===== src/rtl/pad_tile_sequencer.sv =====
// Walks pad_unit across a tiled feature map in raster order, deriving border pads per tile.
// Optional PAD_SEQ_PERF_EN adds the perf_stall_cycles stall counter output.
module pad_tile_sequencer #(
  parameter int CNT_W   = 8,
  parameter int OUT_DIM = 10,
  parameter int TILE    = 8
) (
  input  logic               clk,
  input  logic               rst_n,
  input  logic               job_start,
  input  logic [CNT_W-1:0]   job_tiles_h,
  input  logic [CNT_W-1:0]   job_tiles_w,
  input  logic [3:0]         cfg_pad_top,
  input  logic [3:0]         cfg_pad_bottom,
  input  logic [3:0]         cfg_pad_left,
  input  logic [3:0]         cfg_pad_right,
  input  logic [15:0]        cfg_pad_value,
  input  logic               job_abort,
  output logic               busy,
  output logic               job_done,
  output logic               job_err,
  output logic               job_aborted,
  output logic [CNT_W-1:0]   tile_row,
  output logic [CNT_W-1:0]   tile_col,
  output logic               tile_req,
  input  logic               tile_ack,
  output logic               pu_valid_in,
  input  logic               pu_ready_in,
  output logic [3:0]         pu_pad_top,
  output logic [3:0]         pu_pad_bottom,
  output logic [3:0]         pu_pad_left,
  output logic [3:0]         pu_pad_right,
  output logic [15:0]        pu_pad_value,
  input  logic               pu_valid_out,
  output logic               pu_ready_out,
  output logic               sink_valid,
  input  logic               sink_ready,
`ifdef PAD_SEQ_PERF_EN
  output logic [31:0]        perf_stall_cycles,
`endif
  output logic [2*CNT_W-1:0] tiles_done
);

  localparam int PAD_BUDGET = OUT_DIM - TILE;
  localparam int TD_W       = 2 * CNT_W;

  typedef enum logic [2:0] {
    IDLE,
    FETCH,
    ISSUE,
    WAIT_OUT,
    DONE
  } state_t;

  state_t state, state_nxt;

  logic [CNT_W-1:0] job_h, job_h_nxt;
  logic [CNT_W-1:0] job_w, job_w_nxt;
  logic [3:0]       cfg_top, cfg_top_nxt;
  logic [3:0]       cfg_bottom, cfg_bottom_nxt;
  logic [3:0]       cfg_left, cfg_left_nxt;
  logic [3:0]       cfg_right, cfg_right_nxt;
  logic [15:0]      cfg_value, cfg_value_nxt;

  logic             busy_nxt, job_done_nxt, job_err_nxt, job_aborted_nxt;
  logic [CNT_W-1:0] tile_row_nxt, tile_col_nxt;
  logic             tile_req_nxt, pu_valid_in_nxt;
  logic [3:0]       pad_top_nxt, pad_bottom_nxt, pad_left_nxt, pad_right_nxt;
  logic [15:0]      pad_value_nxt;
  logic [TD_W-1:0]  tiles_done_nxt;

  logic [4:0] sum_tb, sum_lr;
  logic       cfg_bad, last_row, last_col, out_hs;

  assign sum_tb   = {1'b0, cfg_pad_top} + {1'b0, cfg_pad_bottom};
  assign sum_lr   = {1'b0, cfg_pad_left} + {1'b0, cfg_pad_right};
  assign cfg_bad  = (sum_tb > 5'(PAD_BUDGET)) || (sum_lr > 5'(PAD_BUDGET));
  assign last_row = (tile_row == job_h - CNT_W'(1));
  assign last_col = (tile_col == job_w - CNT_W'(1));
  assign out_hs   = pu_valid_out && sink_ready;

  assign pu_ready_out = (state == WAIT_OUT) && sink_ready;
  assign sink_valid   = pu_valid_out;

`ifdef PAD_SEQ_PERF_EN
  logic [31:0] perf_nxt;
  logic        stall;

  assign stall = busy && ((tile_req && !tile_ack) ||
                          (pu_valid_in && !pu_ready_in) ||
                          (pu_valid_out && !sink_ready));

  always_comb begin
    perf_nxt = perf_stall_cycles;
    if (state == IDLE && job_start) begin
      perf_nxt = '0;
    end else if (stall && perf_stall_cycles != '1) begin
      perf_nxt = perf_stall_cycles + 32'd1;
    end
  end

  always_ff @(posedge clk or negedge rst_n) begin
    if (!rst_n) begin
      perf_stall_cycles <= '0;
    end else begin
      perf_stall_cycles <= perf_nxt;
    end
  end
`endif

  always_comb begin
    state_nxt       = state;
    job_h_nxt       = job_h;
    job_w_nxt       = job_w;
    cfg_top_nxt     = cfg_top;
    cfg_bottom_nxt  = cfg_bottom;
    cfg_left_nxt    = cfg_left;
    cfg_right_nxt   = cfg_right;
    cfg_value_nxt   = cfg_value;
    busy_nxt        = busy;
    job_done_nxt    = 1'b0;
    job_err_nxt     = 1'b0;
    job_aborted_nxt = 1'b0;
    tile_row_nxt    = tile_row;
    tile_col_nxt    = tile_col;
    tile_req_nxt    = tile_req;
    pu_valid_in_nxt = pu_valid_in;
    pad_top_nxt     = pu_pad_top;
    pad_bottom_nxt  = pu_pad_bottom;
    pad_left_nxt    = pu_pad_left;
    pad_right_nxt   = pu_pad_right;
    pad_value_nxt   = pu_pad_value;
    tiles_done_nxt  = tiles_done;

    unique case (state)
      IDLE: begin
        if (job_start) begin
          job_h_nxt      = job_tiles_h;
          job_w_nxt      = job_tiles_w;
          cfg_top_nxt    = cfg_pad_top;
          cfg_bottom_nxt = cfg_pad_bottom;
          cfg_left_nxt   = cfg_pad_left;
          cfg_right_nxt  = cfg_pad_right;
          cfg_value_nxt  = cfg_pad_value;
          tiles_done_nxt = '0;
          if (cfg_bad) begin
            job_err_nxt = 1'b1;
          end else if (job_tiles_h == '0 || job_tiles_w == '0) begin
            state_nxt    = DONE;
            job_done_nxt = 1'b1;
          end else begin
            tile_row_nxt = '0;
            tile_col_nxt = '0;
            busy_nxt     = 1'b1;
            tile_req_nxt = 1'b1;
            state_nxt    = FETCH;
          end
        end
      end

      FETCH: begin
        // Pads are refreshed every FETCH cycle and frozen once the tile is issued.
        pad_top_nxt    = (tile_row == '0) ? cfg_top : '0;
        pad_bottom_nxt = last_row ? cfg_bottom : '0;
        pad_left_nxt   = (tile_col == '0) ? cfg_left : '0;
        pad_right_nxt  = last_col ? cfg_right : '0;
        pad_value_nxt  = cfg_value;
        if (tile_ack) begin
          pu_valid_in_nxt = 1'b1;
          state_nxt       = ISSUE;
        end
      end

      ISSUE: begin
        if (pu_valid_in && pu_ready_in) begin
          tile_req_nxt    = 1'b0;
          pu_valid_in_nxt = 1'b0;
          state_nxt       = WAIT_OUT;
        end
      end

      WAIT_OUT: begin
        if (out_hs) begin
          tiles_done_nxt = tiles_done + TD_W'(1);
          if (last_row && last_col) begin
            busy_nxt     = 1'b0;
            job_done_nxt = 1'b1;
            state_nxt    = DONE;
          end else begin
            if (last_col) begin
              tile_col_nxt = '0;
              tile_row_nxt = tile_row + CNT_W'(1);
            end else begin
              tile_col_nxt = tile_col + CNT_W'(1);
            end
            tile_req_nxt = 1'b1;
            state_nxt    = FETCH;
          end
        end
      end

      DONE: begin
        state_nxt = IDLE;
      end

      default: begin
        state_nxt = IDLE;
      end
    endcase

    // Abort overrides whatever the state logic decided, including a completing handshake.
    if (job_abort && state != IDLE) begin
      state_nxt       = IDLE;
      busy_nxt        = 1'b0;
      tile_req_nxt    = 1'b0;
      pu_valid_in_nxt = 1'b0;
      job_done_nxt    = 1'b0;
      job_aborted_nxt = 1'b1;
      tiles_done_nxt  = tiles_done;
      tile_row_nxt    = tile_row;
      tile_col_nxt    = tile_col;
    end
  end

  always_ff @(posedge clk or negedge rst_n) begin
    if (!rst_n) begin
      state         <= IDLE;
      job_h         <= '0;
      job_w         <= '0;
      cfg_top       <= '0;
      cfg_bottom    <= '0;
      cfg_left      <= '0;
      cfg_right     <= '0;
      cfg_value     <= '0;
      busy          <= 1'b0;
      job_done      <= 1'b0;
      job_err       <= 1'b0;
      job_aborted   <= 1'b0;
      tile_row      <= '0;
      tile_col      <= '0;
      tile_req      <= 1'b0;
      pu_valid_in   <= 1'b0;
      pu_pad_top    <= '0;
      pu_pad_bottom <= '0;
      pu_pad_left   <= '0;
      pu_pad_right  <= '0;
      pu_pad_value  <= '0;
      tiles_done    <= '0;
    end else begin
      state         <= state_nxt;
      job_h         <= job_h_nxt;
      job_w         <= job_w_nxt;
      cfg_top       <= cfg_top_nxt;
      cfg_bottom    <= cfg_bottom_nxt;
      cfg_left      <= cfg_left_nxt;
      cfg_right     <= cfg_right_nxt;
      cfg_value     <= cfg_value_nxt;
      busy          <= busy_nxt;
      job_done      <= job_done_nxt;
      job_err       <= job_err_nxt;
      job_aborted   <= job_aborted_nxt;
      tile_row      <= tile_row_nxt;
      tile_col      <= tile_col_nxt;
      tile_req      <= tile_req_nxt;
      pu_valid_in   <= pu_valid_in_nxt;
      pu_pad_top    <= pad_top_nxt;
      pu_pad_bottom <= pad_bottom_nxt;
      pu_pad_left   <= pad_left_nxt;
      pu_pad_right  <= pad_right_nxt;
      pu_pad_value  <= pad_value_nxt;
      tiles_done    <= tiles_done_nxt;
    end
  end

endmodule


===== config.mk =====
export PLATFORM = ihp-sg13g2
export DESIGN_NAME = pad_tile_sequencer
export DESIGN_NICKNAME = d
export VERILOG_FILES = /design/src/rtl/pad_tile_sequencer.sv
export SDC_FILE = /design/constraint.sdc
export NUM_CORES = 1
export LEC_CHECK = 0
export BUFFER_PORTS_ARGS = -buffer_cell sg13g2_buf_2
export CAP_MARGIN = 15
export CORE_MARGIN = 35
export CORE_UTILIZATION = 45
export CTS_BUF_LIST = sg13g2_buf_4 sg13g2_buf_8 sg13g2_buf_16
export DETAILED_ROUTE_END_ITERATION = 8
export GPL_TIMING_DRIVEN = 0
export PLACE_DENSITY = 0.68
export SYNTH_ARGS = -nofsm -noshare
export SYNTH_HDL_FRONTEND = slang
export SYNTH_SLANG_ARGS = --single-unit

===== constraint.sdc =====
create_clock -name clk -period 1.55 [get_ports clk]
set_input_delay 0.2325 -clock clk [delete_from_list [all_inputs] [get_ports clk]]
set_output_delay 0.2325 -clock clk [all_outputs]
set_load 0.02 [all_outputs]

===== ihp-sg13g2_excerpts/config.mk =====
# From ihp-sg13g2/config.mk (excerpt)
# The design's config.mk overrides what is set with ?=.
export DONT_USE_CELLS += \
sg13g2_lgcp_1 \
sg13g2_sighold \
sg13g2_slgcp_1 \
sg13g2_dfrbp_2
export IO_PLACER_V ?= Metal2
export IO_PLACER_H ?= Metal3
export CORE_MARGIN ?= 17.5
export PLACE_DENSITY ?= 0.65
export MIN_ROUTING_LAYER    ?= Metal2
export MAX_ROUTING_LAYER    ?= Metal5

===== ihp-sg13g2_excerpts/tech.lef =====
# From ihp-sg13g2/lef/sg13g2_tech.lef (excerpt)
LAYER Metal1
  TYPE ROUTING ;
  DIRECTION HORIZONTAL ;
  PITCH 0.42 ;
  WIDTH 0.16 ;
END Metal1
LAYER Metal2
  TYPE ROUTING ;
  DIRECTION VERTICAL ;
  PITCH 0.48 ;
  WIDTH 0.20 ;
END Metal2
LAYER Metal3
  TYPE ROUTING ;
  DIRECTION HORIZONTAL ;
  PITCH 0.42 ;
  WIDTH 0.20 ;
END Metal3
LAYER Metal4
  TYPE ROUTING ;
  DIRECTION VERTICAL ;
  PITCH 0.48 ;
  WIDTH 0.20 ;
END Metal4
LAYER Metal5
  TYPE ROUTING ;
  DIRECTION HORIZONTAL ;
  PITCH 0.42 ;
  WIDTH 0.20 ;
END Metal5
# From ihp-sg13g2/lef/sg13g2_stdcell.lef (excerpt)
SITE CoreSite
  CLASS CORE ;
  SIZE 0.48 BY 3.78 ;
END CoreSite

===== ihp-sg13g2_excerpts/setRC.tcl =====
# From ihp-sg13g2/setRC.tcl (excerpt)
# kohm/um and pF/um, for estimates until the routed wires are extracted.
set_layer_rc -layer Metal2 -resistance 2.53519E-03 -capacitance 1.69121E-04
set_layer_rc -layer Metal3 -resistance 1.54329E-03 -capacitance 1.82832E-04
set_layer_rc -layer Metal4 -resistance 6.31424E-04 -capacitance 1.66454E-04
set_layer_rc -layer Metal5 -resistance 6.84051E-04 -capacitance 8.57431E-05
set_wire_rc -signal -resistance 2.07259E-03 -capacitance 1.73072E-04
set_wire_rc -clock -resistance 2.48603E-03 -capacitance 1.44812E-04

===== ihp-sg13g2_excerpts/cells.lib =====
/* An excerpt, not the whole library; the values are those that the flow read. It holds, for a
   selection of cell families, the type with the most total area after synthesis of run 1. It also
   covers part of the worst setup path after synthesis of run 1. Delay tables are given for some
   arcs of that path, cut to the rows and columns near its slews and loads. Where several tables fit
   an arc's edges, the slowest sets its delay; tables that set no delay on this path are left out.
   Other cells, attributes and tables are omitted. */
/* ihp-sg13g2/lib/sg13g2_stdcell_typ_1p20V_25C.lib */
library (sg13g2_stdcell_typ_1p20V_25C) {
  delay_model : table_lookup;
  capacitive_load_unit (1,pf);
  leakage_power_unit : "1pW";
  time_unit : "1ns";
  voltage_unit : "1V";
  nom_temperature : 25;
  nom_voltage : 1.2;
  operating_conditions (sg13g2_stdcell_typ_1p20V_25C) {
    process : 1;
    temperature : 25;
    voltage : 1.2;
  }
  lu_table_template (TIMING_DELAY_7x7ds1) {
    variable_1 : input_net_transition;
    variable_2 : total_output_net_capacitance;
  }
  cell (sg13g2_and2_2) {
    area : 10.8864;
    pin (X) {
      direction : "output";
      function : "(A*B)";
      max_capacitance : 0.6;
      timing () {
        related_pin : "A";
        timing_sense : positive_unate;
        timing_type : combinational;
        cell_fall (TIMING_DELAY_7x7ds1) {
          index_1 ("0.0186, 0.0966");
          index_2 ("0.001, 0.0468, 0.078");
          values ( \
            "0.0697202, 0.133796, 0.169138", \
            "0.107872, 0.173003, 0.208541" \
          );
        }
      }
    }
    pin (A) {
      direction : "input";
      capacitance : 0.00253864;
    }
    pin (B) {
      direction : "input";
      capacitance : 0.00255322;
    }
  }
  cell (sg13g2_buf_8) {
    area : 23.5872;
    pin (X) {
      direction : "output";
      function : "A";
      max_capacitance : 2.4;
      timing () {
        related_pin : "A";
        timing_sense : positive_unate;
        timing_type : combinational;
        cell_fall (TIMING_DELAY_7x7ds1) {
          index_1 ("0.0186, 0.0966, 0.174");
          index_2 ("0.001, 0.1872, 0.312");
          values ( \
            "0.0630408, 0.128584, 0.164302", \
            "0.100198, 0.166951, 0.202729", \
            "0.124937, 0.193854, 0.229647" \
          );
        }
      }
    }
    pin (A) {
      direction : "input";
      capacitance : 0.00856578;
    }
  }
  cell (sg13g2_dfrbpq_1) {
    area : 48.9888;
    cell_leakage_power : 510.516;
    pin (Q) {
      direction : "output";
      function : "IQ";
      max_capacitance : 0.3;
    }
    pin (CLK) {
      direction : "input";
      capacitance : 0.00276968;
    }
    pin (D) {
      direction : "input";
      capacitance : 0.00141962;
    }
    pin (RESET_B) {
      direction : "input";
      capacitance : 0.00508666;
    }
    ff (IQ,IQN) {
      clear : "RESET_B'";
      clocked_on : "CLK";
      next_state : "D";
    }
  }
  cell (sg13g2_mux2_1) {
    area : 18.144;
    cell_leakage_power : 246.339;
    pin (X) {
      direction : "output";
      function : "(!S*A0)+(S*A1)";
      max_capacitance : 0.3;
      timing () {
        related_pin : "S";
        timing_sense : negative_unate;
        timing_type : combinational;
        when : "(A0 * !A1)";
        cell_fall (TIMING_DELAY_7x7ds1) {
          index_1 ("0.0186, 0.0966, 0.174");
          index_2 ("0.001, 0.0234");
          values ( \
            "0.138607, 0.204684", \
            "0.171992, 0.237997", \
            "0.193266, 0.259153" \
          );
        }
      }
    }
    pin (A0) {
      direction : "input";
      capacitance : 0.00278055;
    }
    pin (A1) {
      direction : "input";
      capacitance : 0.00288461;
    }
    pin (S) {
      direction : "input";
      capacitance : 0.00505031;
    }
  }
  cell (sg13g2_nand3_1) {
    area : 9.072;
    cell_leakage_power : 87.1848;
    pin (Y) {
      direction : "output";
      function : "!(A*B*C)";
      max_capacitance : 0.3;
    }
    pin (A) {
      direction : "input";
      capacitance : 0.00287977;
    }
    pin (B) {
      direction : "input";
      capacitance : 0.00300949;
    }
    pin (C) {
      direction : "input";
      capacitance : 0.00297917;
    }
  }
  cell (sg13g2_nor2_1) {
    area : 7.2576;
    cell_leakage_power : 82.9235;
    pin (Y) {
      direction : "output";
      function : "!(A+B)";
      max_capacitance : 0.3;
    }
    pin (A) {
      direction : "input";
      capacitance : 0.00304068;
    }
    pin (B) {
      direction : "input";
      capacitance : 0.00291906;
    }
  }
  cell (sg13g2_o21ai_1) {
    area : 9.072;
    cell_leakage_power : 126.64;
    pin (Y) {
      direction : "output";
      function : "!((A1+A2)*B1)";
      max_capacitance : 0.3;
    }
    pin (A1) {
      direction : "input";
      capacitance : 0.00337155;
    }
    pin (A2) {
      direction : "input";
      capacitance : 0.0033406;
    }
    pin (B1) {
      direction : "input";
      capacitance : 0.00320963;
    }
  }
  cell (sg13g2_or4_1) {
    area : 14.5152;
    pin (X) {
      direction : "output";
      function : "(A+B+C+D)";
      max_capacitance : 0.3;
      timing () {
        related_pin : "B";
        timing_sense : positive_unate;
        timing_type : combinational;
        cell_fall (TIMING_DELAY_7x7ds1) {
          index_1 ("0.0186, 0.0966");
          index_2 ("0.001, 0.0234, 0.039");
          values ( \
            "0.181325, 0.268258, 0.309495", \
            "0.207851, 0.294941, 0.336359" \
          );
        }
      }
    }
    pin (A) {
      direction : "input";
      capacitance : 0.00258785;
    }
    pin (B) {
      direction : "input";
      capacitance : 0.00249715;
    }
    pin (C) {
      direction : "input";
      capacitance : 0.00246439;
    }
    pin (D) {
      direction : "input";
      capacitance : 0.00238229;
    }
  }
}

Use of the excerpt's cells after synthesis of run 1
{"cell": "dfrbpq_1", "n": 121, "area_um2": 5927.6}
{"cell": "mux2_1", "n": 67, "area_um2": 1215.6}
{"cell": "o21ai_1", "n": 35, "area_um2": 317.5}
{"cell": "nor2_1", "n": 39, "area_um2": 283.0}
{"cell": "nand3_1", "n": 25, "area_um2": 226.8}
{"cell": "buf_8", "n": 7, "area_um2": 165.1}
{"cell": "or4_1", "n": 6, "area_um2": 87.1}
{"cell": "and2_2", "n": 1, "area_um2": 10.9}
{"cell": "other types (30)", "n": 274, "area_um2": 2753.5}
{"cell": "total", "n": 575, "area_um2": 10987.3}

Cell delays on the worst setup path before layout of run 1
Ideal clock, no wire load.
{"block": "synth_path_start", "path_type": "register to register", "launch_clk_at_ns": 0.0000}
{"cell": "dfrbpq_1", "arc": "CLK->Q", "edge_in_out": "rise->rise", "in_slew_ns": 0.0000, "fanout": 2, "load_pF": 0.0373, "cell_delay_ns": 0.2511}
{"cell": "buf_16", "arc": "A->X", "edge_in_out": "rise->rise", "in_slew_ns": 0.1589, "fanout": 7, "load_pF": 0.0225, "cell_delay_ns": 0.1177}
{"cell": "xnor2_1", "arc": "A->Y", "edge_in_out": "rise->rise", "in_slew_ns": 0.0265, "fanout": 1, "load_pF": 0.0051, "cell_delay_ns": 0.0885}
{"cell": "mux2_1", "arc": "S->X", "edge_in_out": "rise->fall", "in_slew_ns": 0.0731, "fanout": 1, "load_pF": 0.0025, "cell_delay_ns": 0.1662}
{"cell": "or4_1", "arc": "B->X", "edge_in_out": "fall->fall", "in_slew_ns": 0.0342, "fanout": 1, "load_pF": 0.0058, "cell_delay_ns": 0.2051}
{"cell": "nor3_2", "arc": "B->Y", "edge_in_out": "fall->rise", "in_slew_ns": 0.0509, "fanout": 10, "load_pF": 0.0295, "cell_delay_ns": 0.2035}
{"cell": "nand3_1", "arc": "B->Y", "edge_in_out": "rise->fall", "in_slew_ns": 0.2182, "fanout": 1, "load_pF": 0.0036, "cell_delay_ns": 0.1220}
{"cell": "buf_4", "arc": "A->X", "edge_in_out": "fall->fall", "in_slew_ns": 0.0848, "fanout": 6, "load_pF": 0.0165, "cell_delay_ns": 0.1051}
{"cell": "and2_2", "arc": "A->X", "edge_in_out": "fall->fall", "in_slew_ns": 0.0298, "fanout": 1, "load_pF": 0.0084, "cell_delay_ns": 0.0856}
{"cell": "buf_8", "arc": "A->X", "edge_in_out": "fall->fall", "in_slew_ns": 0.0293, "fanout": 8, "load_pF": 0.0250, "cell_delay_ns": 0.0766}
{"cell": "o21ai_1", "arc": "A2->Y", "edge_in_out": "fall->rise", "in_slew_ns": 0.0253, "fanout": 1, "load_pF": 0.0014, "cell_delay_ns": 0.0639}
{"block": "synth_path_end", "t_arrival_ns": 1.4853, "t_required_ns": 1.4225, "setup_slack_ns": -0.0629}

==> results.sh, run 1 <==
export IMPL_hp_start="job_tiles_h[6]"
export IMPL_htreeDepth=5
export IMPL_hpwlAfterDp_mm=21.0
export IMPL_power_mw=14.7
export IMPL_rrSetupSlack_ps=-120
export IMPL_antenna_found_initial=0
export IMPL_cts_sinks=121
export IMPL_wl_per_cell_um=33.2
export IMPL_final_max_slew_viol_count=0
export IMPL_reg2reg_to="tile_col[6]"
export IMPL_crit_required_ps=1790
export IMPL_criticalPathCategory="register to register"
export IMPL_synthTopCellsByCount="121 x dfrbpq_1, 67 x mux2_1, 39 x nor2_1, 38 x inv_1, 35 x o21ai_1"
export IMPL_core_um2=23600
export IMPL_placed_cell_area_um2=12400
export IMPL_tap_cells=0
export IMPL_failed_checks="fanout limit, setup timing"
export IMPL_rows=40
export IMPL_gp_congestion=0.558
export IMPL_ant_nets=0
export IMPL_final_area_um2=14500
export IMPL_worst_slew_pin_slew_ps=318
export IMPL_end_kind="register"
export IMPL_yosysMostFrequentCell="dfrbpq_1"
export IMPL_reg2reg_depth=11
export IMPL_synth_comb_area_leader="simple AND/OR/NAND/NOR gates"
export IMPL_hold_depth=3
export IMPL_io_pins=128
export IMPL_via_per_inst=6.26
export IMPL_synth_cells=575
export IMPL_synth_top_area_share_pct=54.0
export IMPL_grt_max_degree=17
export IMPL_powerDensity_nw_per_um2=1010
export IMPL_whs_endpoint="job_h[6]"
export IMPL_nNetsFinal=877
export IMPL_status="finished with violations"
export IMPL_dieWidth_um=226
export IMPL_cts_root_buf="buf_8"
export IMPL_synth_seq_cells=121
export IMPL_tritoncts="built"
export IMPL_seq_area_frac_synth_pct=54.0
export IMPL_total_leakage_power_nw=689
export IMPL_r2r_start="job_w[2]"
export IMPL_vias=5175
export IMPL_synth_xor_area_share_pct=3.57
export IMPL_slew_headroom_pct=87.3
export IMPL_cts_clk_slew_worst_paths_ps=20
export IMPL_timing_hold_ws_ps=46.6
export IMPL_drc=0
export IMPL_clk_path_buf_depth=3
export IMPL_synth_nets=631
export IMPL_grt_overflow=0
export IMPL_yosys_top_cells_area="dfrbpq_1 54%, mux2_1 11%, o21ai_1 2.9%, nor2_1 2.6%, nand3_1 2.1%"
export IMPL_vdd_drop_max_v=0.00850
export IMPL_clock_latency_ps=370
export IMPL_wl_mm=27.4
export IMPL_post_place_ws_ps=-613
export IMPL_crit_path_start="job_w[2]"
export IMPL_path_max_fanout=7
export IMPL_grt_pass1_vias=5370
export IMPL_ys_flop_type="dfrbpq_1"
export IMPL_synth_area_mux_share_pct=11.2
export IMPL_grt_usage_pct=6.98
export IMPL_numCtsBuffers=49
export IMPL_start_util_pct=46.6
export IMPL_area_delta_synth_final_pct=32.1
export IMPL_synth_cell_types=38
export IMPL_setup_viol=20
export IMPL_synth_warning_count=1
export IMPL_drive_gt1_share_pct=30.0
export IMPL_syn_avg_cell_area_um2=19.1
export IMPL_portBuffers=126
export IMPL_diodes=0
export IMPL_min_period_over_period_pct=108
export IMPL_period_minus_slack_ps=1670
export IMPL_synthSimpleGateAreaFrac_pct=17.5
export IMPL_cp_arrival_ps=1910
export IMPL_worstHoldPathType="primary input to register"
export IMPL_rsz0062_at_grt="true"
export IMPL_dieHeight_um=226
export IMPL_cap_viol_max_count=0
export IMPL_grt_pass1_wl_mm=40.3
export IMPL_drt_pass1_iter_count=5
export IMPL_fmax_mhz=598
export IMPL_synth_compound_area_share_pct=7.37
export IMPL_fin_ws_ps=-124
export IMPL_startpoint_type="register"
export IMPL_syn_area_um2=11000
export IMPL_design_die_area_um2=51200
export IMPL_drv_fanout=1
export IMPL_yosys_area_top_type="dfrbpq_1"
export IMPL_hold_viol=0
export IMPL_drt_iter0_markers=245
export IMPL_skew_ps=8.28
-- how the worst max path moves through the flow --
stage	to	depth (start not counted)
6_report	tile_col[6]	11
5_1_grt	tile_col[5]	11
4_1_cts	tile_col[2]	10
3_5_place_dp	cfg_top[0]	10
3_3_place_gp	cfg_left[0]	1
2_1_floorplan	tile_row[7]	9
-- where the power goes --
| part | total [mW] | internal (mW) | switching [mW] |
|---|---|---|---|
| combinational | 3.94 | 1.97 | 1.97 |
| clock | 4.30 | 3.07 | 1.23 |
| sequential | 6.46 | 5.89 | 0.569 |
-- area by class of cell --
| cell class | instances | area (um^2) |
|---|---|---|
| clock buffers | 49 | 1500 |
| fillers | 1176 | 9070 |
| inverters | 38 | 207 |
| multi-input cells | 378 | 4440 |
| repair buffers | 201 | 1940 |
| plain buffers | 32 | 441 |
| flip-flops and latches | 121 | 5940 |
| clock inverters | 8 | 43.5 |
-- metrics by stage --
stage                     TNS (ps)  utilization, %  cells
after floorplan                  0               -    575
after global placement      -50210            51.4    701
after detailed placement    -26910            52.6    740
after CTS                    -1420            60.2    809
after global routing         -3220            61.6    827
final                        -1170            61.6    827
-- layout by cell type, fill, tap and decap left out, types with 20 or more instances in the layout --
cell type and instances:
nor2_1 37, o21ai_1 35, buf_8 46, mux2_1 67, buf_1 67, dfrbpq_1 113, inv_1 46, buf_2 135
a22oi_1 20, nand3_1 25, nand2_1 27
-- sequential cells by signal (all words and copies together) (netlist names), 8 cells and up --
register / cells
cfg_value: 16
pu_pad_value: 16
tiles_done: 16
job_h: 8
job_w: 8
tile_col: 8
tile_row: 8
-- routing by layer --
layer / routed length, um / part of all wire (%) / GRT usage, %
Metal2: 13600 / 50 / 16.4
Metal4: 898 / 3.3 / 0.267
Metal5: 16 / 0.058 / 0
Metal3: 12900 / 47 / 11.8
-- worst max-delay path, stage by stage (launching register included) --
cell and delay [ps]:
dfrbpq_2 190, or4_1 240, buf_1 90, nor4_2 140, a221oi_1 80, nor4_2 190, buf_2 130, nand3_1 80
buf_4 100, and2_2 130, buf_1 100, o21ai_1 80
-- repair_timing --
action	CTS	global route
setup buffers	13	17
endpoints found under the setup margin	90	67
pin swaps	16	18
hold buffers	0	6
resized for setup	36	30
hold endpoints to repair	0	6
-- cell families (layout without fill, tap and decap cells) --
group	after synthesis	after routing
AOI/OAI and AO/OA	82	82
muxes	68	68
and+or+nand+nor	201	201
DFF	121	121
xor gates and xnor gates	27	27
buffers and inverters	76	328
(Power assumes the default switching activity.)
==> run 2, diff against run 1 <==
ABC_AREA = 1   (was not set)
SETUP_SLACK_MARGIN = 0.5   (was not set)
==> results.sh, run 2 <==
export IMPL_status="finished with violations"
export IMPL_failed_checks="fanout limit, setup timing"
export IMPL_synth_warning_count=1
export IMPL_critPathMaxStageDelay_ps=190
export IMPL_worst_slew_pin_slew_ps=260
export IMPL_synth_nets=736
export IMPL_total_leakage_power_nw=598
export IMPL_drv_fanout=1
export IMPL_drive_gt1_share_pct=44.0
export IMPL_p_int_mw=12.1
export IMPL_cap_viol_max_count=0
export IMPL_r2r_start="job_w[1]"
export IMPL_cts_sinks=121
export IMPL_combinationalPowerShare_pct=36.4
export IMPL_synth_cells=680
export IMPL_hold_depth=3
export IMPL_worstHoldPathType="primary input to register"
export IMPL_hpwlAfterDp_mm=21.0
export IMPL_reg2reg_to="tile_col[1]"
export IMPL_crit_slowest_cell="dfrbpq_2"
export IMPL_final_area_um2=17100
export IMPL_portBuffers=127
export IMPL_rows=40
export IMPL_dieWidth_um=224
export IMPL_via_per_inst=6.06
export IMPL_diodes=0
export IMPL_multi_input_area_um2=4510
export IMPL_drt_pass1_iter_count=5
export IMPL_synth_cell_types=30
export IMPL_io_pins=128
export IMPL_switching_share_pct=27.0
export IMPL_grt_overflow=0
export IMPL_grt_max_degree=17
export IMPL_nNetsFinal=1072
export IMPL_path_max_fanout=8
export IMPL_wirelength_metal2_mm=17.5
export IMPL_cts_clk_slew_worst_paths_ps=30
export IMPL_gp_congestion=0.552
export IMPL_register_area_um2=5960
export IMPL_cts_root_buf="buf_8"
export IMPL_yosys_area_top_type="dfrbpq_1"
export IMPL_area_delta_synth_final_pct=59.4
export IMPL_seq_area_frac_synth_pct=55.4
export IMPL_hp_start="cfg_pad_value[0]"
export IMPL_antenna_found_initial=0
export IMPL_switching_power_mw=4.48
export IMPL_layout_common_cells="154 x buf_2, 103 x dfrbpq_1, 90 x buf_1, 87 x inv_1, 62 x o21ai_1"
export IMPL_min_period_over_period_pct=111
export IMPL_cp_arrival_ps=1950
export IMPL_design_die_area_um2=50300
export IMPL_drc=0
export IMPL_core_um2=23300
export IMPL_period_minus_slack_ps=1720
export IMPL_hold_viol=0
export IMPL_clock_latency_ps=370
export IMPL_ys_flop_type="dfrbpq_1"
export IMPL_post_place_ws_ps=-442
export IMPL_vdd_drop_max_v=0.0374
export IMPL_numCtsBuffers=49
export IMPL_wl_mm=32.1
export IMPL_crit_top_cell="nand2_2"
export IMPL_tap_cells=0
export IMPL_htreeDepth=5
export IMPL_whs_endpoint="cfg_value[0]"
export IMPL_grt_pass1_vias=6020
export IMPL_seq_power_share_pct=37.6
export IMPL_clk_path_buf_depth=3
export IMPL_criticalPathCategory="register to register"
export IMPL_fmax_mhz=580
export IMPL_placed_cell_area_um2=12300
export IMPL_fillers=893
export IMPL_crit_required_ps=1780
export IMPL_crit_cells=16
export IMPL_dieHeight_um=224
export IMPL_p_clk_share_pct=26.1
export IMPL_start_util_pct=45.9
export IMPL_drt_iter0_markers=359
export IMPL_final_max_slew_viol_count=0
export IMPL_syn_area_um2=10700
export IMPL_slew_headroom_pct=89.6
export IMPL_grt_pass1_wl_mm=44.3
export IMPL_path_buf_inv=4
export IMPL_wl_per_cell_um=31.4
export IMPL_syn_avg_cell_area_um2=15.7
export IMPL_synth_seq_cells=121
export IMPL_reg_largest_list="cfg_value: 16 flops, pu_pad_value: 16 flops, tiles_done: 16 flops"
export IMPL_yosysMostFrequentCell="dfrbpq_1"
export IMPL_ant_nets=0
export IMPL_vias=6197
export IMPL_crit_family="simple AND/OR/NAND/NOR gates"
export IMPL_metal3_wirelength_mm=12.9
export IMPL_setup_viol=27
export IMPL_yosys_top_cells_area="dfrbpq_1 55%, nor2_1 5.8%, nand2_1 5.7%, o21ai_1 5.3%, inv_1 4.7%"
export IMPL_tritoncts="built"
export IMPL_cp_cell_sequence="buf_2 -> xnor2_1 -> nand2b_1 -> nand2_1 -> a21oi_1 -> nand2_2 -> nor2_1 -> nand2_2 -> nor2_2 -> nand3_1 -> nand3_1 -> buf_8 -> buf_16 -> buf_16 -> nand2_2 -> o21ai_1"
export IMPL_grt_usage_pct=7.69
export IMPL_rrSetupSlack_ps=-170
export IMPL_metal4_wirelength_mm=1.79
export IMPL_skew_ps=7.52
export IMPL_fin_ws_ps=-174
export IMPL_synth_top_area_share_pct=55.4
export IMPL_timing_hold_ws_ps=26.8
export IMPL_powerDensity_nw_per_um2=972
export IMPL_layout_commonest_cell="buf_2"
export IMPL_reg2reg_depth=16
export IMPL_end_kind="register"
export IMPL_synthTopCellsByCount="121 x dfrbpq_1, 93 x inv_1, 86 x nor2_1, 84 x nand2_1, 62 x o21ai_1"
export IMPL_rsz0062_at_grt="true"
export IMPL_startpoint_type="register"
[run 2: cell types whose count changed after synthesis, moves of 8 or more]
cell,change
buf_4,-8
and2_1,-15
a21oi_1,+29
nor3_1,+13
inv_1,+55
nand2_2,+23
a22oi_1,-16
nand3_1,+9
mux2_1,-55
nand2_1,+53
xor2_1,-11
o21ai_1,+27
nor2_1,+47
[run 2: layout make-up]
cell class | instances | share of cell area, %
plain buffers | 25 | 4.58
clock buffers | 49 | 8.82
clock inverters | 8 | 0.255
inverters | 95 | 3.39
multi-input cells | 439 | 26.4
flip-flops and latches | 121 | 34.9
repair buffers | 285 | 21.6
[run 2: per-layer routing]
layer | part of all wire [%] | global-route usage (%) | vias to the layer above
Metal4 | 5.6 | 0 | 0
Metal5 | 0 | 0 | -
Metal2 | 54 | 19.9 | 2948
Metal3 | 40 | 11.7 | 260
Metal1 | - | - | 2989
[run 2: how the worst max path moves through the flow]
| stage | endpoint | from | slack [ps] |
|---|---|---|---|
| 2_1_floorplan | tile_row[7] | job_w[1] | 50 |
| 3_3_place_gp | job_w[7] | rst_n | -430 |
| 3_5_place_dp | tile_col[1] | job_w[1] | -440 |
| 4_1_cts | tile_col[1] | job_w[1] | -50 |
| 5_1_grt | tile_col[1] | job_w[1] | -300 |
| 6_report | tile_col[1] | job_w[1] | -170 |
[run 2: cell families (layout without fill, tap and decap cells)]
family,Yosys count,count (layout),share of synthesized area [%]
AO/OA/AOI/OAI,117,117,10.0
buffers and inverters,120,462,7.24
AND/OR/NAND/NOR,293,293,22.9
XOR/XNOR,16,16,2.17
flip-flops,121,121,55.4
multiplexers,13,13,2.22
[run 2: through the flow]
step	utilization, %	instances	total power [mW]	setup TNS (ps)
2_1_floorplan	-	680	8.25	0
3_3_place_gp	51.4	807	9.28	-52040
3_5_place_dp	52.7	848	9.49	-7770
4_1_cts	68.9	986	15.6	-626
5_1_grt	73.2	1022	17.3	-7140
6_report	73.2	1022	16.6	-3330
[run 2: power by group through the flow]
stage               Clock [mW]  Sequential [mW]  Combinational, mW
finish                    4.32             6.23               6.03
global route              4.51             6.30               6.44
CTS                       4.32             6.19               5.11
detailed placement           0             6.20               3.29
global placement             0             6.18               3.10
floorplan                    0             6.35               1.90
[run 2: tightest hold or removal path, cell delays in order]
cell and delay [ps]:
buf_2 60, nand2_2 30, o21ai_1 30
[run 2: timing repair]
item | 4_1_cts | 5_1_grt
hold buffers | 0 | 2
endpoints found under the hold margin | 0 | 2
pin swaps | 30 | 42
resized for setup | 220 | 86
endpoints found under the setup margin | 120 | 141
setup buffers | 81 | 34
==> run 3, diff against run 2 <==
ABC_AREA = not set   (was 1)
==> results.sh, run 3 (synthesis results as in run 1) <==
export IMPL_post_route_util_pct=67.0
export IMPL_layout_commonest_cell="buf_2"
export IMPL_wl_per_cell_um=33.7
export IMPL_reg2reg_to="tile_row[1]"
export IMPL_fin_setup_tns_ps=-2700
export IMPL_grt_max_degree=17
export IMPL_io_pins=128
export IMPL_path_max_fanout=8
export IMPL_drv_fanout=1
export IMPL_startpoint_type="register"
export IMPL_crit_slowest_cell="buf_1"
export IMPL_start_util_pct=46.6
export IMPL_tap_cells=0
export IMPL_r2r_start="job_h[1]"
export IMPL_endpoint="tile_row[1]"
export IMPL_min_period_over_period_pct=112
export IMPL_skew_ps=6.24
export IMPL_hold_viol=0
export IMPL_end_kind="register"
export IMPL_final_max_slew_viol_count=0
export IMPL_portBuffers=126
export IMPL_clk_path_buf_depth=3
export IMPL_hpwlAfterDp_mm=21.1
export IMPL_status="finished with violations"
export IMPL_grt_pass1_wl_mm=41.4
export IMPL_tritoncts="built"
export IMPL_layout_common_cells="141 x buf_2, 111 x dfrbpq_1, 67 x mux2_1, 59 x buf_8, 54 x buf_1"
export IMPL_rows=40
export IMPL_drive_gt1_share_pct=36.2
export IMPL_powerDensity_nw_per_um2=1010
export IMPL_wl_mm=28.7
export IMPL_total_leakage_power_nw=652
export IMPL_diodes=0
export IMPL_antenna_found_initial=0
export IMPL_dp_cells=741
export IMPL_worstHoldPathType="primary input to register"
export IMPL_reg_largest_list="cfg_value: 16 flops, pu_pad_value: 16 flops, tiles_done: 16 flops"
export IMPL_critPathMaxStageDelay_ps=260
export IMPL_rsz0062_at_grt="true"
export IMPL_instances_no_fill=851
export IMPL_failed_checks="fanout limit, setup timing"
export IMPL_cts_sinks=121
export IMPL_fin_ws_ps=-187
export IMPL_grt_overflow=0
export IMPL_cp_cell_sequence="buf_8 -> nor4_1 -> xnor2_1 -> or4_1 -> nor3_2 -> buf_1 -> nand2b_1 -> buf_2 -> or4_2 -> nand3_1"
export IMPL_cts_root_buf="buf_8"
export IMPL_criticalPathCategory="register to register"
export IMPL_grt_pass1_vias=5409
export IMPL_cts_clk_slew_worst_paths_ps=20
export IMPL_timing_hold_ws_ps=35.4
export IMPL_clock_latency_ps=370
export IMPL_drc=0
export IMPL_setup_viol=21
export IMPL_reg2reg_depth=10
export IMPL_period_minus_slack_ps=1740
export IMPL_dieWidth_um=226
export IMPL_design_die_area_um2=51200
export IMPL_crit_required_ps=1790
export IMPL_grt_usage_pct=7.18
export IMPL_cts_hold_fix_buffers=0
export IMPL_cap_viol_max_count=0
export IMPL_drt_iter0_markers=311
export IMPL_slew_headroom_pct=88.1
export IMPL_hp_start="job_tiles_w[1]"
export IMPL_fmax_mhz=576
export IMPL_drt_pass1_iter_count=5
export IMPL_htreeDepth=5
export IMPL_dieHeight_um=226
export IMPL_cp_arrival_ps=1970
export IMPL_vias=5313
export IMPL_via_per_inst=6.24
export IMPL_gp_congestion=0.532
export IMPL_numCtsBuffers=49
export IMPL_core_um2=23600
export IMPL_crit_path_start="job_h[1]"
export IMPL_nNetsFinal=900
export IMPL_worst_slew_pin_slew_ps=298
export IMPL_ant_nets=0
export IMPL_vdd_drop_max_v=0.0293
export IMPL_rrSetupSlack_ps=-190
export IMPL_area_delta_synth_final_pct=43.9
## run 3: changes by cell type in the layout (fill, tap and decap cells not counted), moves of 16 or more
cell / change
inv_1: -41
mux2_1: +55
nor2_2: -36
a21oi_2: -24
nor2_1: -16
a22oi_1: +16
nand2_1: -27
nand2_2: -49
buf_1: -36
o21ai_1: -27
## run 3: area by class of cell
cell class	instances	area (um^2)
clock buffers	49	1500
plain buffers	38	965
multi-input cells	378	4480
flip-flops and latches	121	5950
fillers	1069	7780
clock inverters	9	49.0
inverters	38	209
repair buffers	218	2660
## run 3: worst min path at each step
| stage | cells past startpoint | slack [ps] | end |
|---|---|---|---|
| 2_1_floorplan | 2 | 270 | pu_pad_right[0] |
| 5_1_grt | 3 | 6 | job_w[1] |
| 4_1_cts | 3 | 10 | job_w[1] |
| 3_3_place_gp | 2 | 280 | pu_valid_in |
| 3_5_place_dp | 2 | 290 | pu_valid_in |
| 6_report | 3 | 40 | job_w[1] |
## run 3: per-layer routing
metal   share of wire (%)  global-route usage (%)  up-vias  routed length, um
Metal2                 54                    18.6     2470              15600
Metal5                  0                       0        -                  0
Metal1                  -                       -     2651                  -
Metal4                3.9                   0.125        0               1120
Metal3                 42                    10.8      192              12000
## run 3: critical path: cells and delay by family, from the launching register on
kind / cells / cell delay [ps]
buf+inv: 3 / 460
simple gates: 6 / 860
xor+xnor: 1 / 110
flops: 1 / 180
## run 3: report_power, final
part / internal, mW / total [mW] / switching (mW)
sequential: 5.90 / 6.47 / 0.567
clock: 3.07 / 4.31 / 1.24
combinational: 2.94 / 5.11 / 2.17
total: 11.9 / 15.9 / 3.98
## run 3: metrics by stage
stage / area [um^2] / power [mW] / worst slack, ps
2_1_floorplan: 11200 / 8.98 / 55.9
3_3_place_gp: 12300 / 10.1 / -448
3_5_place_dp: 12600 / 10.3 / -540
4_1_cts: 15500 / 15.6 / -110
5_1_grt: 15800 / 16.5 / -264
6_report: 15800 / 15.9 / -187
## run 3: timing repair
| item | in CTS | in global routing |
|---|---|---|
| pin swaps | 39 | 14 |
| setup endpoints to repair | 128 | 136 |
| setup buffers | 30 | 22 |
| resized for setup | 132 | 29 |
| gates cloned | 0 | 0 |
